## config.mk

```make
export PLATFORM = asap7
export DESIGN_NAME = decode_sched_flat
export DESIGN_NICKNAME = d
export VERILOG_FILES = /design/src/rtl/decode_sched_if.sv /design/src/rtl/decode_sched.sv /design/src/flat_wrapper.sv
export SDC_FILE = /design/constraint.sdc
export NUM_CORES = 1
export LEC_CHECK = 0
export BUFFER_PORTS_ARGS = -buffer_cell BUFx2_ASAP7_75t_R
export CELL_PAD_IN_SITES_DETAIL_PLACEMENT = 1
export CELL_PAD_IN_SITES_GLOBAL_PLACEMENT = 1
export CORE_MARGIN = 2.5
export CORE_UTILIZATION = 23
export CORNER = TC
export CTS_BUF_LIST = BUFx8_ASAP7_75t_R BUFx16f_ASAP7_75t_R
export DETAILED_ROUTE_END_ITERATION = 16
export GPL_ROUTABILITY_DRIVEN = 0
export PLACE_DENSITY_LB_ADDON = 0.12
export REMOVE_ABC_BUFFERS = 1
export SKIP_CTS_REPAIR_TIMING = 1
export SLEW_MARGIN = 10
export SYNTH_ARGS = -nofsm -noshare
export SYNTH_HDL_FRONTEND = slang
export SYNTH_SLANG_ARGS = --single-unit
```

## constraint.sdc

```tcl
# times in ps, capacitances in fF
create_clock -name i_clk -period 240 [get_ports i_clk]
set_input_delay 0 -clock i_clk [delete_from_list [all_inputs] [get_ports i_clk]]
set_output_delay 0 -clock i_clk [all_outputs]
set_load 5 [all_outputs]
```

## src/rtl/decode_sched_if.sv

```systemverilog
// rtl/decode_sched_if.sv - requester, coefficient and decoder-side signals of the ByteDecode scheduler
interface decode_sched_if;
   logic        i_req0, i_req1;
   logic [3:0]  i_l0, i_l1;
   logic [2:0]  i_npoly0, i_npoly1;
   logic [63:0] i_ibytes0, i_ibytes1;
   logic        i_ibytes_valid0, i_ibytes_valid1;
   logic        o_ibytes_ready0, o_ibytes_ready1;
   logic        o_gnt0, o_gnt1;
   logic [63:0] o_coeffs;
   logic        o_coeffs_valid0, o_coeffs_valid1;
   logic [1:0]  o_poly_idx;
   logic        o_done0, o_done1;
   logic        o_err0, o_err1;
   logic [63:0] o_dec_ibytes;
   logic        o_dec_ibytes_valid;
   logic [3:0]  o_dec_l;
   logic        i_dec_ibytes_ready;
   logic [63:0] i_dec_coeffs;
   logic        i_dec_coeffs_valid;
   logic        i_dec_done;

   modport slave (
      input  i_req0, i_req1, i_l0, i_l1, i_npoly0, i_npoly1,
      input  i_ibytes0, i_ibytes1, i_ibytes_valid0, i_ibytes_valid1,
      output o_ibytes_ready0, o_ibytes_ready1, o_gnt0, o_gnt1,
      output o_coeffs, o_coeffs_valid0, o_coeffs_valid1, o_poly_idx,
      output o_done0, o_done1, o_err0, o_err1,
      output o_dec_ibytes, o_dec_ibytes_valid, o_dec_l,
      input  i_dec_ibytes_ready, i_dec_coeffs, i_dec_coeffs_valid, i_dec_done
   );

   modport master (
      output i_req0, i_req1, i_l0, i_l1, i_npoly0, i_npoly1,
      output i_ibytes0, i_ibytes1, i_ibytes_valid0, i_ibytes_valid1,
      input  o_ibytes_ready0, o_ibytes_ready1, o_gnt0, o_gnt1,
      input  o_coeffs, o_coeffs_valid0, o_coeffs_valid1, o_poly_idx,
      input  o_done0, o_done1, o_err0, o_err1,
      input  o_dec_ibytes, o_dec_ibytes_valid, o_dec_l,
      output i_dec_ibytes_ready, i_dec_coeffs, i_dec_coeffs_valid, i_dec_done
   );
endinterface

```

## src/rtl/decode_sched.sv

```systemverilog
// rtl/decode_sched.sv - round-robin scheduler sharing one ByteDecode_l unit between two requesters
module decode_sched #(
   parameter int NREQ_W    = 1,
   parameter int NPOLY_MAX = 4
) (
   input  logic          i_clk,
   input  logic          i_rstn,
   decode_sched_if.slave bus
);

   typedef enum logic [1:0] {S_IDLE, S_FEED, S_DRAIN, S_FIN} state_t;

   state_t            state_q, state_d;
   logic [NREQ_W-1:0] owner_q, rr_q, pick;
   logic [3:0]        l_q, pick_l;
   logic [2:0]        npoly_q, pick_np;
   logic [1:0]        poly_q;
   logic [5:0]        wcnt_q, wlast;
   logic              err_q;
   logic              any_req, pick_ok, own_valid, accept, last_word, poly_last;

   assign any_req = bus.i_req0 | bus.i_req1;
   assign pick    = (bus.i_req0 & bus.i_req1) ? rr_q : NREQ_W'(bus.i_req1);
   assign pick_l  = pick[0] ? bus.i_l1 : bus.i_l0;
   assign pick_np = pick[0] ? bus.i_npoly1 : bus.i_npoly0;
   assign pick_ok = (pick_l inside {4'd1, 4'd4, 4'd5, 4'd10, 4'd11, 4'd12}) &&
                    (pick_np != 3'd0) && (pick_np <= 3'(NPOLY_MAX));

   // Each polynomial consumes exactly 4*l words; wlast is the index of the final one.
   assign own_valid = owner_q[0] ? bus.i_ibytes_valid1 : bus.i_ibytes_valid0;
   assign accept    = (state_q == S_FEED) && own_valid && bus.i_dec_ibytes_ready;
   assign wlast     = {l_q - 4'd1, 2'b11};
   assign last_word = accept && (wcnt_q == wlast);
   assign poly_last = ({1'b0, poly_q} == (npoly_q - 3'd1));

   always_ff @(posedge i_clk or negedge i_rstn) begin
      if (!i_rstn) state_q <= S_IDLE;
      else         state_q <= state_d;
   end

   always_comb begin
      state_d = state_q;
      case (state_q)
         S_IDLE:  if (any_req) state_d = pick_ok ? S_FEED : S_FIN;
         S_FEED: begin
            if (bus.i_dec_done)  state_d = S_FIN;
            else if (last_word)  state_d = S_DRAIN;
         end
         S_DRAIN: if (bus.i_dec_done) state_d = poly_last ? S_FIN : S_FEED;
         S_FIN:   state_d = S_IDLE;
         default: state_d = S_IDLE;
      endcase
   end

   always_ff @(posedge i_clk or negedge i_rstn) begin
      if (!i_rstn) begin
         owner_q <= '0;
         rr_q    <= '0;
         l_q     <= '0;
         npoly_q <= '0;
         poly_q  <= '0;
         wcnt_q  <= '0;
         err_q   <= 1'b0;
      end else begin
         case (state_q)
            S_IDLE: if (any_req) begin
               owner_q <= pick;
               l_q     <= pick_l;
               npoly_q <= pick_np;
               poly_q  <= '0;
               wcnt_q  <= '0;
               err_q   <= !pick_ok;
            end
            S_FEED: begin
               if (bus.i_dec_done) err_q  <= 1'b1;
               else if (accept)    wcnt_q <= wcnt_q + 6'd1;
            end
            S_DRAIN: if (bus.i_dec_done && !poly_last) begin
               poly_q <= poly_q + 2'd1;
               wcnt_q <= '0;
            end
            S_FIN: begin
               rr_q    <= ~owner_q;
               l_q     <= '0;
               npoly_q <= '0;
               poly_q  <= '0;
               wcnt_q  <= '0;
               err_q   <= 1'b0;
            end
            default: ;
         endcase
      end
   end

   always_comb begin
      bus.o_gnt0             = (state_q != S_IDLE) && !owner_q[0];
      bus.o_gnt1             = (state_q != S_IDLE) &&  owner_q[0];
      bus.o_dec_ibytes       = '0;
      bus.o_dec_ibytes_valid = 1'b0;
      bus.o_ibytes_ready0    = 1'b0;
      bus.o_ibytes_ready1    = 1'b0;
      bus.o_coeffs_valid0    = 1'b0;
      bus.o_coeffs_valid1    = 1'b0;
      bus.o_done0            = 1'b0;
      bus.o_done1            = 1'b0;
      bus.o_err0             = 1'b0;
      bus.o_err1             = 1'b0;
      bus.o_coeffs           = bus.i_dec_coeffs;
      bus.o_dec_l            = l_q;
      bus.o_poly_idx         = poly_q;
      if (state_q == S_FEED) begin
         bus.o_dec_ibytes       = owner_q[0] ? bus.i_ibytes1 : bus.i_ibytes0;
         bus.o_dec_ibytes_valid = own_valid;
         bus.o_ibytes_ready0    = !owner_q[0] && bus.i_dec_ibytes_ready;
         bus.o_ibytes_ready1    =  owner_q[0] && bus.i_dec_ibytes_ready;
      end
      if (state_q == S_FEED || state_q == S_DRAIN) begin
         bus.o_coeffs_valid0 = bus.i_dec_coeffs_valid && !owner_q[0];
         bus.o_coeffs_valid1 = bus.i_dec_coeffs_valid &&  owner_q[0];
      end
      if (state_q == S_FIN) begin
         bus.o_done0 = !owner_q[0];
         bus.o_done1 =  owner_q[0];
         bus.o_err0  = !owner_q[0] && err_q;
         bus.o_err1  =  owner_q[0] && err_q;
      end
   end

endmodule

```

## src/flat_wrapper.sv

```systemverilog
// flat-port wrapper written by rule: the top's interface ports become plain ports
module decode_sched_flat 
#(
   parameter int NREQ_W    = 1,
   parameter int NPOLY_MAX = 4
)
  (i_clk, i_rstn, bus_i_req0, bus_i_req1, bus_i_l0, bus_i_l1, bus_i_npoly0, bus_i_npoly1, bus_i_ibytes0, bus_i_ibytes1, bus_i_ibytes_valid0, bus_i_ibytes_valid1, bus_o_ibytes_ready0, bus_o_ibytes_ready1, bus_o_gnt0, bus_o_gnt1, bus_o_coeffs, bus_o_coeffs_valid0, bus_o_coeffs_valid1, bus_o_poly_idx, bus_o_done0, bus_o_done1, bus_o_err0, bus_o_err1, bus_o_dec_ibytes, bus_o_dec_ibytes_valid, bus_o_dec_l, bus_i_dec_ibytes_ready, bus_i_dec_coeffs, bus_i_dec_coeffs_valid, bus_i_dec_done);
  decode_sched_if bus_i ();
  input  logic i_clk;
  input  logic i_rstn;
  input wire logic [$bits(bus_i.i_req0)-1:0] bus_i_req0;
  input wire logic [$bits(bus_i.i_req1)-1:0] bus_i_req1;
  input wire logic [$bits(bus_i.i_l0)-1:0] bus_i_l0;
  input wire logic [$bits(bus_i.i_l1)-1:0] bus_i_l1;
  input wire logic [$bits(bus_i.i_npoly0)-1:0] bus_i_npoly0;
  input wire logic [$bits(bus_i.i_npoly1)-1:0] bus_i_npoly1;
  input wire logic [$bits(bus_i.i_ibytes0)-1:0] bus_i_ibytes0;
  input wire logic [$bits(bus_i.i_ibytes1)-1:0] bus_i_ibytes1;
  input wire logic [$bits(bus_i.i_ibytes_valid0)-1:0] bus_i_ibytes_valid0;
  input wire logic [$bits(bus_i.i_ibytes_valid1)-1:0] bus_i_ibytes_valid1;
  output wire logic [$bits(bus_i.o_ibytes_ready0)-1:0] bus_o_ibytes_ready0;
  output wire logic [$bits(bus_i.o_ibytes_ready1)-1:0] bus_o_ibytes_ready1;
  output wire logic [$bits(bus_i.o_gnt0)-1:0] bus_o_gnt0;
  output wire logic [$bits(bus_i.o_gnt1)-1:0] bus_o_gnt1;
  output wire logic [$bits(bus_i.o_coeffs)-1:0] bus_o_coeffs;
  output wire logic [$bits(bus_i.o_coeffs_valid0)-1:0] bus_o_coeffs_valid0;
  output wire logic [$bits(bus_i.o_coeffs_valid1)-1:0] bus_o_coeffs_valid1;
  output wire logic [$bits(bus_i.o_poly_idx)-1:0] bus_o_poly_idx;
  output wire logic [$bits(bus_i.o_done0)-1:0] bus_o_done0;
  output wire logic [$bits(bus_i.o_done1)-1:0] bus_o_done1;
  output wire logic [$bits(bus_i.o_err0)-1:0] bus_o_err0;
  output wire logic [$bits(bus_i.o_err1)-1:0] bus_o_err1;
  output wire logic [$bits(bus_i.o_dec_ibytes)-1:0] bus_o_dec_ibytes;
  output wire logic [$bits(bus_i.o_dec_ibytes_valid)-1:0] bus_o_dec_ibytes_valid;
  output wire logic [$bits(bus_i.o_dec_l)-1:0] bus_o_dec_l;
  input wire logic [$bits(bus_i.i_dec_ibytes_ready)-1:0] bus_i_dec_ibytes_ready;
  input wire logic [$bits(bus_i.i_dec_coeffs)-1:0] bus_i_dec_coeffs;
  input wire logic [$bits(bus_i.i_dec_coeffs_valid)-1:0] bus_i_dec_coeffs_valid;
  input wire logic [$bits(bus_i.i_dec_done)-1:0] bus_i_dec_done;
  assign bus_i.i_req0 = bus_i_req0;
  assign bus_i.i_req1 = bus_i_req1;
  assign bus_i.i_l0 = bus_i_l0;
  assign bus_i.i_l1 = bus_i_l1;
  assign bus_i.i_npoly0 = bus_i_npoly0;
  assign bus_i.i_npoly1 = bus_i_npoly1;
  assign bus_i.i_ibytes0 = bus_i_ibytes0;
  assign bus_i.i_ibytes1 = bus_i_ibytes1;
  assign bus_i.i_ibytes_valid0 = bus_i_ibytes_valid0;
  assign bus_i.i_ibytes_valid1 = bus_i_ibytes_valid1;
  assign bus_o_ibytes_ready0 = bus_i.o_ibytes_ready0;
  assign bus_o_ibytes_ready1 = bus_i.o_ibytes_ready1;
  assign bus_o_gnt0 = bus_i.o_gnt0;
  assign bus_o_gnt1 = bus_i.o_gnt1;
  assign bus_o_coeffs = bus_i.o_coeffs;
  assign bus_o_coeffs_valid0 = bus_i.o_coeffs_valid0;
  assign bus_o_coeffs_valid1 = bus_i.o_coeffs_valid1;
  assign bus_o_poly_idx = bus_i.o_poly_idx;
  assign bus_o_done0 = bus_i.o_done0;
  assign bus_o_done1 = bus_i.o_done1;
  assign bus_o_err0 = bus_i.o_err0;
  assign bus_o_err1 = bus_i.o_err1;
  assign bus_o_dec_ibytes = bus_i.o_dec_ibytes;
  assign bus_o_dec_ibytes_valid = bus_i.o_dec_ibytes_valid;
  assign bus_o_dec_l = bus_i.o_dec_l;
  assign bus_i.i_dec_ibytes_ready = bus_i_dec_ibytes_ready;
  assign bus_i.i_dec_coeffs = bus_i_dec_coeffs;
  assign bus_i.i_dec_coeffs_valid = bus_i_dec_coeffs_valid;
  assign bus_i.i_dec_done = bus_i_dec_done;
  decode_sched #(.NREQ_W(NREQ_W), .NPOLY_MAX(NPOLY_MAX)) u_core (.i_clk(i_clk), .i_rstn(i_rstn), .bus(bus_i));
endmodule
```

## asap7_excerpts/config.mk

```make
# From asap7/config.mk (excerpt)
# The design's config.mk overrides what is set with ?=.
export DONT_USE_CELLS          = *x1p*_ASAP7* *xp*_ASAP7*
export DONT_USE_CELLS          += SDF* ICG*
export IO_PLACER_H             ?= M4
export IO_PLACER_V             ?= M5
export PLACE_DENSITY ?= 0.60
export MIN_ROUTING_LAYER       ?= M2
export MIN_CLK_ROUTING_LAYER   ?= M4
export MAX_ROUTING_LAYER       ?= M7
```

## asap7_excerpts/tech.lef

```lef
# From asap7/lef/asap7_tech_1x_201209.lef (excerpt)
LAYER M2
  TYPE ROUTING ;
  DIRECTION HORIZONTAL ;
  WIDTH 0.018 ;
  PITCH 0.045 0.036 ;
END M2
LAYER M3
  TYPE ROUTING ;
  DIRECTION VERTICAL ;
  PITCH 0.036 ;
  WIDTH 0.018 ;
END M3
LAYER M4
  TYPE ROUTING ;
  DIRECTION HORIZONTAL ;
  PITCH 0.048 ;
  WIDTH 0.024 ;
END M4
LAYER M5
  TYPE ROUTING ;
  DIRECTION VERTICAL ;
  PITCH 0.048 ;
  WIDTH 0.024 ;
END M5
LAYER M6
  TYPE ROUTING ;
  DIRECTION HORIZONTAL ;
  PITCH 0.064 ;
  WIDTH 0.032 ;
END M6
LAYER M7
  TYPE ROUTING ;
  DIRECTION VERTICAL ;
  PITCH 0.064 ;
  WIDTH 0.032 ;
  TYPE ROUTING ;
  DIRECTION VERTICAL ;
END M7
# From asap7/lef/asap7sc7p5t_28_R_1x_220121a.lef (excerpt)
SITE asap7sc7p5t
  CLASS CORE ;
  SIZE 0.054 BY 0.270 ;
END asap7sc7p5t
```

## asap7_excerpts/setRC.tcl

```tcl
# From asap7/setRC.tcl (excerpt)
# Resistance in kohm and capacitance in fF, per um of wire. Final timing uses extracted values instead.
set_layer_rc -layer M2 -resistance 4.62311E-02 -capacitance 1.84542E-01
set_layer_rc -layer M3 -resistance 3.63251E-02 -capacitance 1.53955E-01
set_layer_rc -layer M4 -resistance 2.03083E-02 -capacitance 1.89434E-01
set_layer_rc -layer M5 -resistance 1.93005E-02 -capacitance 1.71593E-01
set_layer_rc -layer M6 -resistance 1.18619E-02 -capacitance 1.76146E-01
set_layer_rc -layer M7 -resistance 1.25311E-02 -capacitance 1.47030E-01
set_wire_rc -signal -resistance 3.23151E-02 -capacitance 1.73323E-01
set_wire_rc -clock -resistance 5.13971E-02 -capacitance 1.44549E-01
```

## asap7_excerpts/cells.lib

```liberty
/* Excerpt of the cell library that the flow read, with its values unchanged. Cells: for some kinds
   of gate, the type with the most instances after synthesis of run 1. Some cells of the worst setup
   path after synthesis of run 1 are included. Some of that path's arcs have their delay table, in
   full. Units and nominal conditions, the same in each file, are given once. Other cells,
   attributes and tables are omitted. */
/* asap7/lib/NLDM/asap7sc7p5t_AO_RVT_TT_nldm_211120.lib.gz */
library (asap7sc7p5t_AO_RVT_TT_nldm_211120) {
  delay_model : table_lookup;
  capacitive_load_unit (1,ff);
  leakage_power_unit : "1pW";
  time_unit : "1ps";
  voltage_unit : "1V";
  nom_temperature : 25;
  nom_voltage : 0.7;
  operating_conditions (PVT_0P7V_25C) {
    process : 1;
    temperature : 25;
    voltage : 0.7;
  }
  cell (AO21x1_ASAP7_75t_R) {
    area : 0.08748;
    leakage_power () {
      value : 121.333;
    }
    pin (Y) {
      direction : output;
      function : "(A1 * A2) + (B)";
    }
    pin (A1) {
      direction : input;
      capacitance : 0.556025;
      rise_capacitance : 0.556025;
      fall_capacitance : 0.547479;
    }
    pin (A2) {
      direction : input;
      capacitance : 0.57002;
      rise_capacitance : 0.57002;
      fall_capacitance : 0.56961;
    }
    pin (B) {
      direction : input;
      capacitance : 0.570737;
      rise_capacitance : 0.56451;
      fall_capacitance : 0.570737;
    }
  }
}
/* asap7/lib/NLDM/asap7sc7p5t_INVBUF_RVT_TT_nldm_220122.lib.gz */
library (asap7sc7p5t_INVBUF_RVT_TT_nldm_211120) {
  lu_table_template (delay_template_7x7_x1) {
    variable_1 : input_net_transition;
    variable_2 : total_output_net_capacitance;
  }
  cell (BUFx2_ASAP7_75t_R) {
    area : 0.0729;
    leakage_power () {
      value : 136.426;
    }
    pin (Y) {
      direction : output;
      function : "A";
    }
    pin (A) {
      direction : input;
      capacitance : 0.534279;
      rise_capacitance : 0.534279;
      fall_capacitance : 0.53423;
    }
  }
  cell (INVx4_ASAP7_75t_R) {
    area : 0.08748;
    pin (Y) {
      direction : output;
      function : "!A";
      timing () {
        related_pin : "A";
        timing_sense : negative_unate;
        timing_type : combinational;
        cell_fall (delay_template_7x7_x1) {
          index_1 ("5, 10, 20, 40, 80, 160, 320");
          index_2 ("2.88, 5.76, 11.52, 23.04, 46.08, 92.16, 184.32");
          values ( \
            "5.77387, 8.1719, 12.8876, 22.3056, 41.0858, 78.6737, 153.832", \
            "7.3937, 9.92727, 14.6436, 24.0479, 42.7903, 80.4096, 155.504", \
            "9.68742, 13.0611, 18.2537, 27.7135, 46.4989, 84.037, 159.265", \
            "12.6876, 17.405, 24.3913, 34.9901, 53.5655, 91.2315, 166.59", \
            "16.5167, 23.0462, 32.7445, 46.9008, 68.0923, 105.41, 180.271", \
            "21.3209, 30.2569, 43.6063, 62.9161, 92.1205, 134.655, 209.699", \
            "26.8802, 39.1896, 57.7266, 84.6504, 124.323, 182.389, 268.219" \
          );
        }
      }
    }
    pin (A) {
      direction : input;
      capacitance : 2.33645;
      rise_capacitance : 2.3361;
      fall_capacitance : 2.33645;
    }
  }
}
/* asap7/lib/NLDM/asap7sc7p5t_SEQ_RVT_TT_nldm_220123.lib */
library (asap7sc7p5t_SEQ_RVT_TT_nldm_220123) {
  lu_table_template (delay_template_7x7) {
    variable_1 : input_net_transition;
    variable_2 : total_output_net_capacitance;
  }
  cell (DFFASRHQNx1_ASAP7_75t_R) {
    area : 0.37908;
    pin (QN) {
      direction : output;
      function : "IQN";
      timing () {
        related_pin : "CLK";
        timing_sense : non_unate;
        timing_type : rising_edge;
        cell_rise (delay_template_7x7) {
          index_1 ("5, 10, 20, 40, 80, 160, 320");
          index_2 ("0.72, 1.44, 2.88, 5.76, 11.52, 23.04, 46.08");
          values ( \
            "51.286, 56.4726, 65.0016, 79.1087, 103.387, 149.391, 240.437", \
            "53.0107, 58.1956, 66.7304, 80.8384, 105.117, 151.12, 242.151", \
            "56.3661, 61.5683, 70.0939, 84.197, 108.496, 154.343, 245.679", \
            "61.9452, 67.1315, 75.668, 89.7751, 114.05, 160.054, 251.087", \
            "69.8395, 75.034, 83.5705, 97.6775, 121.97, 167.944, 259.157", \
            "80.5917, 85.7686, 94.3048, 108.414, 132.658, 178.637, 269.669", \
            "94.6007, 99.7828, 108.309, 122.414, 146.703, 192.672, 283.54" \
          );
        }
      }
    }
    pin (CLK) {
      direction : input;
      capacitance : 0.462899;
      rise_capacitance : 0.462899;
      fall_capacitance : 0.461096;
    }
    pin (D) {
      direction : input;
      capacitance : 0.561679;
      rise_capacitance : 0.561679;
      fall_capacitance : 0.558755;
    }
    pin (RESETN) {
      direction : input;
      capacitance : 0.73979;
      rise_capacitance : 0.73979;
      fall_capacitance : 0.737324;
    }
    pin (SETN) {
      direction : input;
      capacitance : 1.07945;
      rise_capacitance : 1.07724;
      fall_capacitance : 1.07945;
    }
    ff (IQN,IQNN) {
      clear : "!SETN";
      clocked_on : "CLK";
      next_state : "!D";
      preset : "!RESETN";
    }
  }
}
/* asap7/lib/NLDM/asap7sc7p5t_SIMPLE_RVT_TT_nldm_211120.lib.gz */
library (asap7sc7p5t_SIMPLE_RVT_TT_nldm_211120) {
  cell (AND2x2_ASAP7_75t_R) {
    area : 0.08748;
    leakage_power () {
      value : 149.786;
    }
    pin (Y) {
      direction : output;
      function : "(A * B)";
    }
    pin (A) {
      direction : input;
      capacitance : 0.483326;
      rise_capacitance : 0.483326;
      fall_capacitance : 0.470103;
    }
    pin (B) {
      direction : input;
      capacitance : 0.526322;
      rise_capacitance : 0.526025;
      fall_capacitance : 0.526322;
    }
  }
}
```

Word-level counts from Yosys, hierarchy flattened:

Index checks and enable logic that the tools add are counted.
Widths: inputs -> output; s select.

* output and inout bits: 145
* word-level logic and storage cells: 102
* bits in registers: 20
* input port bits: 215

* reductions and logical operators: 31
* $lt $le $gt $ge: 1
* bitwise gates (word level): 3
* multiplexer cells: 37
* add/sub/neg operators: 4
* eq/ne operators: 18

Operators by type and width (count)
* $mux 64: 2
* $mux 6: 4
* $pmux 6 s4: 1
* $mux 2: 8
* $logic_and 1x1->1: 14
* $mux 1: 13
* $eq 4x4->1 const B: 3
* $reduce_and 3->1: 3
* $reduce_bool 3->1: 3
* $eq 4x3->1 const B: 2
* $mux 4: 2
* $pmux 2 s4: 1
* $pmux 4 s2: 1
* $add 6x1->6 const B: 1
* $eq 6x6->1: 1
* $mux 3: 2
* $ne 2x1->1 const B: 3
* $ne 2x2->1 const B: 3
* $pmux 2 s3: 1
* $pmux 3 s2: 1
* $reduce_bool 6->1: 1
* $eq 2x2->1 const B: 2
* $eq 4x1->1 const B: 1
* $reduce_and 2->1: 2
* other kinds (16): 19

Depth between registers and ports, before layout:

Gate-level depths: netlist of run 1.

* word-level depth: 10
* mapped depth: 7
* depth with buffers taken out: 6

Worst setup path after synthesis of run 1:

No wires, ideal clock.

* kind: register to register
* from: register u_core.state_q[1]
* to: register u_core.wcnt_q[5]
* library setup time: 18.5 ps
* arrival time: 259.4 ps
* slack: -37.9 ps
* clock period less this slack: 277.9 ps
* required time: 221.5 ps
* stages on the path, launching flop included: 8
* buffers on the path: 1
* cells stage by stage: DFFASRHQNx1 -> BUFx6f -> INVx4 -> OR3x1 -> OR3x2 -> OR3x1 -> XOR2x2 -> AND2x4

* longest elaborated chain between the ends: 5
* elaborated cells on any way between the ends: 12
* classes of those cells: eq/ne: 7; mux: 1; reduce/logical: 4

Ends and longest elaborated chain
* start: declaration: line decode_sched.sv:13 `state_t state_q, state_d;`
* start signal: assignment: line decode_sched.sv:38 `else state_q <= state_d;`
* $eq 2x1->1: line decode_sched.sv:31, decode_sched.sv:65
* $logic_and 1x1->1 (2 in a row): line decode_sched.sv:31 `assign accept = (state_q == S_FEED) && own_valid && bus.i_dec_ibytes_ready;`
* $ne 2x1->1 (no source line)
* $reduce_and 4->1 (no source line)
* end signal: assignment: line decode_sched.sv:76 `else if (accept) wcnt_q <= wcnt_q + 6'd1;`
* end: declaration: line decode_sched.sv:18 `logic [5:0] wcnt_q, wlast;`

Parallel ways exist; a longest one is shown, timed or not.
A chain may end at the register's enable or synchronous reset.

Final worst setup path of run 1:

* from: register u_core.owner_q
* to: output bus_o_dec_ibytes[53]

* longest elaborated chain between the ends: 2

Ends and longest elaborated chain
* start: declaration: line decode_sched.sv:14 `logic [NREQ_W-1:0] owner_q, rr_q, pick;`
* start signal: assignment: line decode_sched.sv:67 `owner_q <= pick;`
* $mux 64: line decode_sched.sv:112 `bus.o_dec_ibytes = owner_q[0] ? bus.i_ibytes1 : bus.i_ibytes0;`
* $mux 64: line decode_sched.sv:111 `if (state_q == S_FEED) begin`
* end: declaration: line flat_wrapper.sv:33 `output wire logic [$bits(bus_i.o_dec_ibytes)-1:0] bus_o_dec_ibytes;`

No other way between the ends.

Cells and area after synthesis of run 1, for the excerpt's cell types:

Instances and area
* AND2x2: count 137, area of all instances 11.985 um2
* BUFx2: count 90, area of all instances 6.561 um2
* AO21x1: count 87, area of all instances 7.611 um2
* DFFASRHQNx1: count 20, area of all instances 7.582 um2
* INVx4: count 1, area of all instances 0.087 um2
* other types (30): count 136, area of all instances 12.932 um2
* total: count 471, area of all instances 46.758 um2

Worst setup path after synthesis of run 1, arc by arc:

No wires, ideal clock.

* kind: register to register
* clock arrival at the launching flip-flop: 0.0 ps

Arc by arc
* DFFASRHQNx1: arc CLK->QN, edge in and out rise->rise, input transition 0.0 ps, fanout 1, output load 1.20 fF, cell delay 53.0 ps
* BUFx6f: arc A->Y, edge in and out rise->rise, input transition 23.9 ps, fanout 9, output load 8.07 fF, cell delay 24.8 ps
* INVx4: arc A->Y, edge in and out rise->fall, input transition 16.4 ps, fanout 7, output load 5.34 fF, cell delay 11.5 ps
* OR3x1: arc B->Y, edge in and out fall->fall, input transition 12.8 ps, fanout 4, output load 3.08 fF, cell delay 39.5 ps
* OR3x2: arc C->Y, edge in and out fall->fall, input transition 27.6 ps, fanout 6, output load 3.73 fF, cell delay 45.8 ps
* OR3x1: arc B->Y, edge in and out fall->fall, input transition 22.5 ps, fanout 1, output load 0.96 fF, cell delay 32.7 ps
* XOR2x2: arc B->Y, edge in and out fall->rise, input transition 14.0 ps, fanout 1, output load 0.99 fF, cell delay 34.5 ps
* AND2x4: arc B->Y, edge in and out rise->rise, input transition 10.9 ps, fanout 1, output load 0.56 fF, cell delay 17.6 ps

* arrival time: 259.4 ps
* required time: 221.5 ps
* slack: -37.9 ps

==> flow_summary.json, run 1 <==
{
  "worst_pin_slew_ps": 98.96,
  "min_period_ps": 275.5,
  "synth_top_flop_cell": "DFFASRHQNx1",
  "wl_m3_um": 770,
  "violations": "negative setup slack",
  "cts.sinks": 20,
  "pwr-share-comb_pct": 86.6,
  "antenna_cells": 0,
  "io_buffers": 231,
  "grt_pass1_vias": 4849,
  "ios": 360,
  "final_cells": 808,
  "slowest_stage": "DFFASRHQNx1",
  "numCtsBuffers": 3,
  "drive_above_1_share_pct": 68.04,
  "fin_ws_ps": -35.48,
  "r2r_end": "u_core.bus.o_poly_idx[0]$_DFFE_PN0P_",
  "place_inst": 780,
  "cts_tree": "done",
  "clk_pin_slew_worst_paths_ps": 16,
  "routed_wl_um": 2772,
  "initial_utilization_pct": 23.45,
  "crit_chain": "BUFx10 -> AND2x2 -> AO21x1 -> AND2x2 -> BUFx2",
  "die-area_um2": 370.9,
  "synthesis.instances": 471,
  "syn2layout_area_growth_pct": 52.04,
  "p_switching_w": 0.0009196,
  "p_clk_share_pct": 4.6,
  "fp.dieW_um": 19.26,
  "ant_nets": 0,
  "startpoint_type": "flip-flop",
  "fin_setup_tns_ps": -2311,
  "fmax_mhz": 3630,
  "synthXorXnorAreaFrac_pct": 3.461,
  "power.density_nw_per_um2": 27590,
  "std_cell_rows": 52,
  "drv_slew": 0,
  "synthAdderAreaFrac_pct": 0,
  "post-synth-top-count-cell": "AND2x2",
  "async_reset_ff_share_pct": 100.0,
  "end_kind": "output port",
  "coreArea_um2": 199.4,
  "slowest_delay_ps": 75,
  "min_period_over_period_pct": 114.8,
  "hold_path.class": "in2out",
  "synth-simple-area-share_pct": 37.95,
  "synth_comb_area_leader": "simple AND/OR/NAND/NOR gates",
  "wire_per_inst_um": 3.431,
  "num_vias": 5040,
  "holdPathStages": 0,
  "ys_seq_elements": 20,
  "die_y_um": 19.26,
  "grt_max_degree": 70,
  "regToRegStartpoint": "u_core.state_q[1]$_DFFE_PN0P_",
  "avgSynthCellArea_um2": 0.09927,
  "top_layer_used": "M7",
  "drtPass1Iterations": 2,
  "setup-violations-final": 84,
  "rsz0062_at_grt": "yes",
  "grt_pass1_wl_um": 3598,
  "synth.cell_area_um2": 46.76,
  "p_int_w": 0.001042,
  "ir_worst_vdd_v": 0.005564,
  "grtUsageTotal_pct": 8.330,
  "hold_viol": 0,
  "synth_cell_type_count": 35,
  "yosys-top-cells-count": "AND2x2, BUFx2, AO21x1",
  "r2r_slack_ps": -34,
  "dr_wl_m4_um": 660,
  "drt-initial-drc-count": 83,
  "ys.warnings.count": 1,
  "cpMostUsedCell": "AND2x2",
  "wl_m2_um": 915,
  "place_hpwl_um": 2392,
  "p_leak_nw": 68.99,
  "min_from": "bus_i_dec_coeffs[33]",
  "status": "finished, violations left",
  "startpoint": "u_core.owner_q$_DFFE_PN0P_",
  "switching_share_pct": 46.88,
  "p_seq_share_pct": 8.7,
  "clkLatencyLatePin_ps": 45,
  "yosysSeqAreaShare_pct": 16.21,
  "via_per_inst": 6.238,
  "crit_arrival_ps": 275,
  "clock_path_buffers": 2,
  "cp.required_ps": 240,
  "h-tree-depth": 1,
  "r2r_cells": 7,
  "cts_root_buffer": "BUFx8",
  "critical_path_class": "reg2out",
  "yosys.area.top_type_share_pct": 25.63,
  "synth-compound-area-share_pct": 24.76,
  "nets": 920,
  "synth_top_area_cell": "AND2x2",
  "slew-limit-headroom_pct": 69.07,
  "place_ws_ps": -30.28,
  "cap_violations": 0,
  "min_to": "bus_o_coeffs[33]",
  "fin_worst_skew_ps": 1.997,
  "drc": 0,
  "synth_area_leaders": "AND2x2, AO21x1, DFFASRHQNx1",
  "path_max_fanout": 53,
  "grt-ovfl-total": 0
}
-- flip-flops by register name, summed over array words and instances (netlist names) --
signal,cells
u_core.bus.o_dec_l,4
u_core.state_q,2
u_core.rr_q,1
u_core.err_q,1
u_core.bus.o_poly_idx,2
u_core.wcnt_q,6
u_core.npoly_q,3
u_core.owner_q,1
-- cells in the final DEF, fill, tap and decap left out, types with 3 or more instances in the layout --
cell and count:
AND2x2 114, AND2x4 25, AND3x1 9, AND4x1 4
AO21x1 87, AO32x1 3, AOI21x1 4, BUFx2 219
BUFx3 64, BUFx6f 11, BUFx8 4, DFFASRHQNx1 20
INVx1 28, NAND2x1 8, NOR2x1 10, OA211x2 6
OA21x2 6, OAI21x1 4, OR2x2 5, OR3x1 16
TIEHIx1 20, XNOR2x2 5, XOR2x2 4
-- power by group through the flow --
stage / clock network (W) / registers [W] / logic [W]
after floorplan: 0 / 0.000221 / 0.000979
after global placement: 0 / 0.000175 / 0.00150
after detailed placement: 0 / 0.000177 / 0.00151
after CTS: 0.0000923 / 0.000175 / 0.00151
after global routing: 0.0000957 / 0.000174 / 0.00178
final: 0.0000909 / 0.000171 / 0.00170
-- per-stage QoR --
step                      utilization (%)  instance area (um2)  hold slack [ps]  power, W
after floorplan                         -                40.79           -21.16  0.001200
after global placement              32.64                65.09           0.1246  0.001677
after detailed placement            32.64                65.09           0.1246  0.001683
after CTS                           32.99                65.79           -33.47  0.001777
after global routing                35.65                71.09           0.1439  0.002053
final                               35.65                71.09           0.1158  0.001962
-- critical path, delay by kind of cell, from the launching register on --
family                 cells  cell delay, ps
buffers and inverters      2              70
DFF                        1              75
AOI/OAI and AO/OA          1              21
and+or+nand+nor            2              51
-- how the worst max path moves through the flow --
stage | endpoint | cells past startpoint
2_1_floorplan | u_core.wcnt_q[5]$_DFFE_PN0P_ | 6
3_3_place_gp | u_core.bus.o_poly_idx[0]$_DFFE_PN0P_ | 6
3_5_place_dp | u_core.bus.o_poly_idx[0]$_DFFE_PN0P_ | 6
4_1_cts | bus_o_dec_ibytes[59] | 5
5_1_grt | u_core.bus.o_poly_idx[0]$_DFFE_PN0P_ | 7
6_report | bus_o_dec_ibytes[53] | 5
-- layout make-up --
type | count | area (um2)
fillers | 1349 | 128.3
multi-input cells | 328 | 32.62
repair buffers | 301 | 24.86
flip-flops and latches | 20 | 7.582
well taps | 104 | 3.033
inverters | 31 | 1.429
tie cells | 20 | 0.8748
clock buffers | 4 | 0.6998
-- logic make-up after synthesis --
kind of cell	count (synthesis)
AOI/OAI and AO/OA	118
xor gates and xnor gates	10
buffers and inverters	123
DFF	20
other	1
and+or+nand+nor	199
-- per-layer routing --
metal | vias to the layer above | track usage, %
M7 | - | 0
M6 | 10 | 4.969
M5 | 92 | 4.223
M4 | 166 | 10.63
M3 | 337 | 9.887
M2 | 2519 | 15.04
M1 | 1916 | -
Power figures use the tool's default switching activity.
==> run 2: changes to the inputs <==
--- a/config.mk
+++ b/config.mk
@@ -8,6 +8,7 @@
 export BUFFER_PORTS_ARGS = -buffer_cell BUFx2_ASAP7_75t_R
 export CELL_PAD_IN_SITES_DETAIL_PLACEMENT = 1
 export CELL_PAD_IN_SITES_GLOBAL_PLACEMENT = 1
+export CORE_ASPECT_RATIO = 0.8
 export CORE_MARGIN = 2.5
 export CORE_UTILIZATION = 23
 export CORNER = TC
==> constraint.sdc (replaced) <==
# times in ps, capacitances in fF
create_clock -name i_clk -period 240 [get_ports i_clk]
set_input_delay 48 -clock i_clk [delete_from_list [all_inputs] [get_ports i_clk]]
set_output_delay 48 -clock i_clk [all_outputs]
set_load 5 [all_outputs]
==> run 2 against run 1 <==
Net effect: the run still ends with negative setup slack unresolved; critical path depth grew 1; non-clock buffer count is 13 higher; total power up 6.3%; largest power group unchanged; sequential share of layout area down 0.28 points; worst hold slack gained 11 ps; routed wire length is 4.1% higher; sequential power about the same; largest cell class unchanged; count of clock-buffer cells in the layout down 1; flip-flop and latch count stayed put; via count up 1.7%; combinational power increased by 8%.
==> flow_summary.json, run 2 (synthesized netlist as in run 1, its figures left out) <==
{
  "wire_per_inst_um": 3.567,
  "drt-initial-drc-count": 91,
  "hold_viol": 0,
  "place_hpwl_um": 2504,
  "holdWs_ps": 10.91,
  "fin_ws_ps": -67.58,
  "dr_wl_m4_um": 655,
  "drv_slew": 0,
  "io_buffers": 231,
  "die-area_um2": 371.8,
  "largest_reg_flops": 6,
  "nets": 933,
  "p_total_w": 0.002085,
  "antenna_cells": 0,
  "clk_pin_slew_worst_paths_ps": 18,
  "end_kind": "output port",
  "power.density_nw_per_um2": 28560,
  "min_period_ps": 307.6,
  "ant_nets": 0,
  "fin_setup_tns_ps": -5134,
  "grt_max_degree": 39,
  "die_y_um": 17.75,
  "final_cell_area_um2": 73.02,
  "cp.required_ps": 192,
  "min_period_over_period_pct": 128.2,
  "grt_pass1_wl_um": 3689,
  "top_register": "u_core.wcnt_q",
  "num_vias": 5124,
  "setup-violations-final": 93,
  "p_leak_nw": 73.68,
  "grtUsageTotal_pct": 8.565,
  "fmax_mhz": 3251,
  "grt-ovfl-total": 0,
  "dpl-instance-area_um2": 65.90,
  "clkLatencyLatePin_ps": 47,
  "syn2layout_area_growth_pct": 56.16,
  "fin_worst_skew_ps": 2.589,
  "rsz0062_at_grt": "yes",
  "cts.sinks": 20,
  "drc": 0,
  "fp.dieW_um": 20.94,
  "via_per_inst": 6.334,
  "drive_above_1_share_pct": 68.48,
  "coreArea_um2": 197.2,
  "status": "finished, violations left",
  "cts_root_buffer": "BUFx8",
  "wl_m2_um": 954,
  "final_common_cell": "BUFx2",
  "violations": "negative setup slack",
  "startpoint": "u_core.owner_q$_DFFE_PN0P_",
  "std_cell_rows": 46,
  "startpoint_type": "flip-flop",
  "cap_violations": 0,
  "regToRegStartpoint": "u_core.state_q[1]$_DFFE_PN0P_",
  "initial_utilization_pct": 23.71,
  "drtPass1Iterations": 2,
  "ios": 360,
  "wl_m3_um": 827,
  "hold_path.class": "in2async",
  "ir_worst_vdd_v": 0.008094,
  "final_cell_mix": "BUFx2, AND2x2, BUFx3",
  "h-tree-depth": 1,
  "clock_path_buffers": 2,
  "path_max_fanout": 15,
  "crit_arrival_ps": 260,
  "numCtsBuffers": 3,
  "n_fill_cell": 1366,
  "critical_path_class": "reg2out",
  "worst_pin_slew_ps": 102.7,
  "grt_pass1_vias": 5020,
  "slew-limit-headroom_pct": 67.92,
  "cts_tree": "done",
  "routed_wl_um": 2886
}
[run 2: cell types whose count changed in the layout (fill, tap and decap cells not counted), sizes merged]
cell and delta:
BUF +12, INV +1
[run 2: layout make-up]
cell class	instances	area [um2]	area share (%)
Multi-Input combinational cell	328	31.96	43.77
Timing Repair Buffer	314	27.88	38.18
Sequential cell	20	7.582	10.38
Tap cell	92	2.683	3.674
Inverter	31	1.443	1.977
Tie cell	20	0.8748	1.198
Clock buffer	3	0.5249	0.7189
Clock inverter	1	0.07290	0.09984
[run 2: worst paths after layout]
check,end,slack (ps),cells past startpoint
max,bus_o_dec_ibytes[58],-68,6
max reg2reg,u_core.wcnt_q[2]$_DFFE_PN0P_,-52,9
min in group i_clk,u_core.npoly_q[0]$_DFFE_PN0P_,42,3
max in group asynchronous,u_core.bus.o_poly_idx[0]$_DFFE_PN0P_,201,1
min reg2reg,u_core.bus.o_dec_l[1]$_DFFE_PN0P_,81,2
min,u_core.bus.o_dec_l[3]$_DFFE_PN0P_,11,1
[run 2: power breakdown]
group | total (W) | internal [W] | switching [W]
sequential | 0.000171 | 0.000134 | 0.0000372
clock | 0.0000817 | 0.0000444 | 0.0000373
combinational | 0.00183 | 0.000956 | 0.000877
total | 0.00209 | 0.00113 | 0.000951
[run 2: critical path, stage by stage (launching register included)]
cell and delay, ps:
DFFASRHQNx1 61, BUFx6f 27, INVx3 19, BUFx4f 31, AO21x1 22, AND2x2 21, BUFx2 28
[run 2: metrics by stage]
| step | std cells | setup WS, ps | util, % |
|---|---|---|---|
| global placement | 778 | -30.57 | 33.42 |
| CTS | 782 | -87.40 | 33.73 |
| floorplan | 398 | -401.5 | - |
| detailed placement | 778 | -32.89 | 33.42 |
| finish | 809 | -67.58 | 37.03 |
| global route | 809 | -76.66 | 37.03 |
[run 2: metal layers]
metal / track usage [%] / part of all wire (%) / up-vias
M2: 15.17 / 33 / 2551
M7: 0 / 0 / -
M4: 10.95 / 23 / 185
M3: 10.31 / 29 / 359
M5: 4.873 / 10 / 78
M1: - / - / 1943
M6: 4.503 / 5.2 / 8
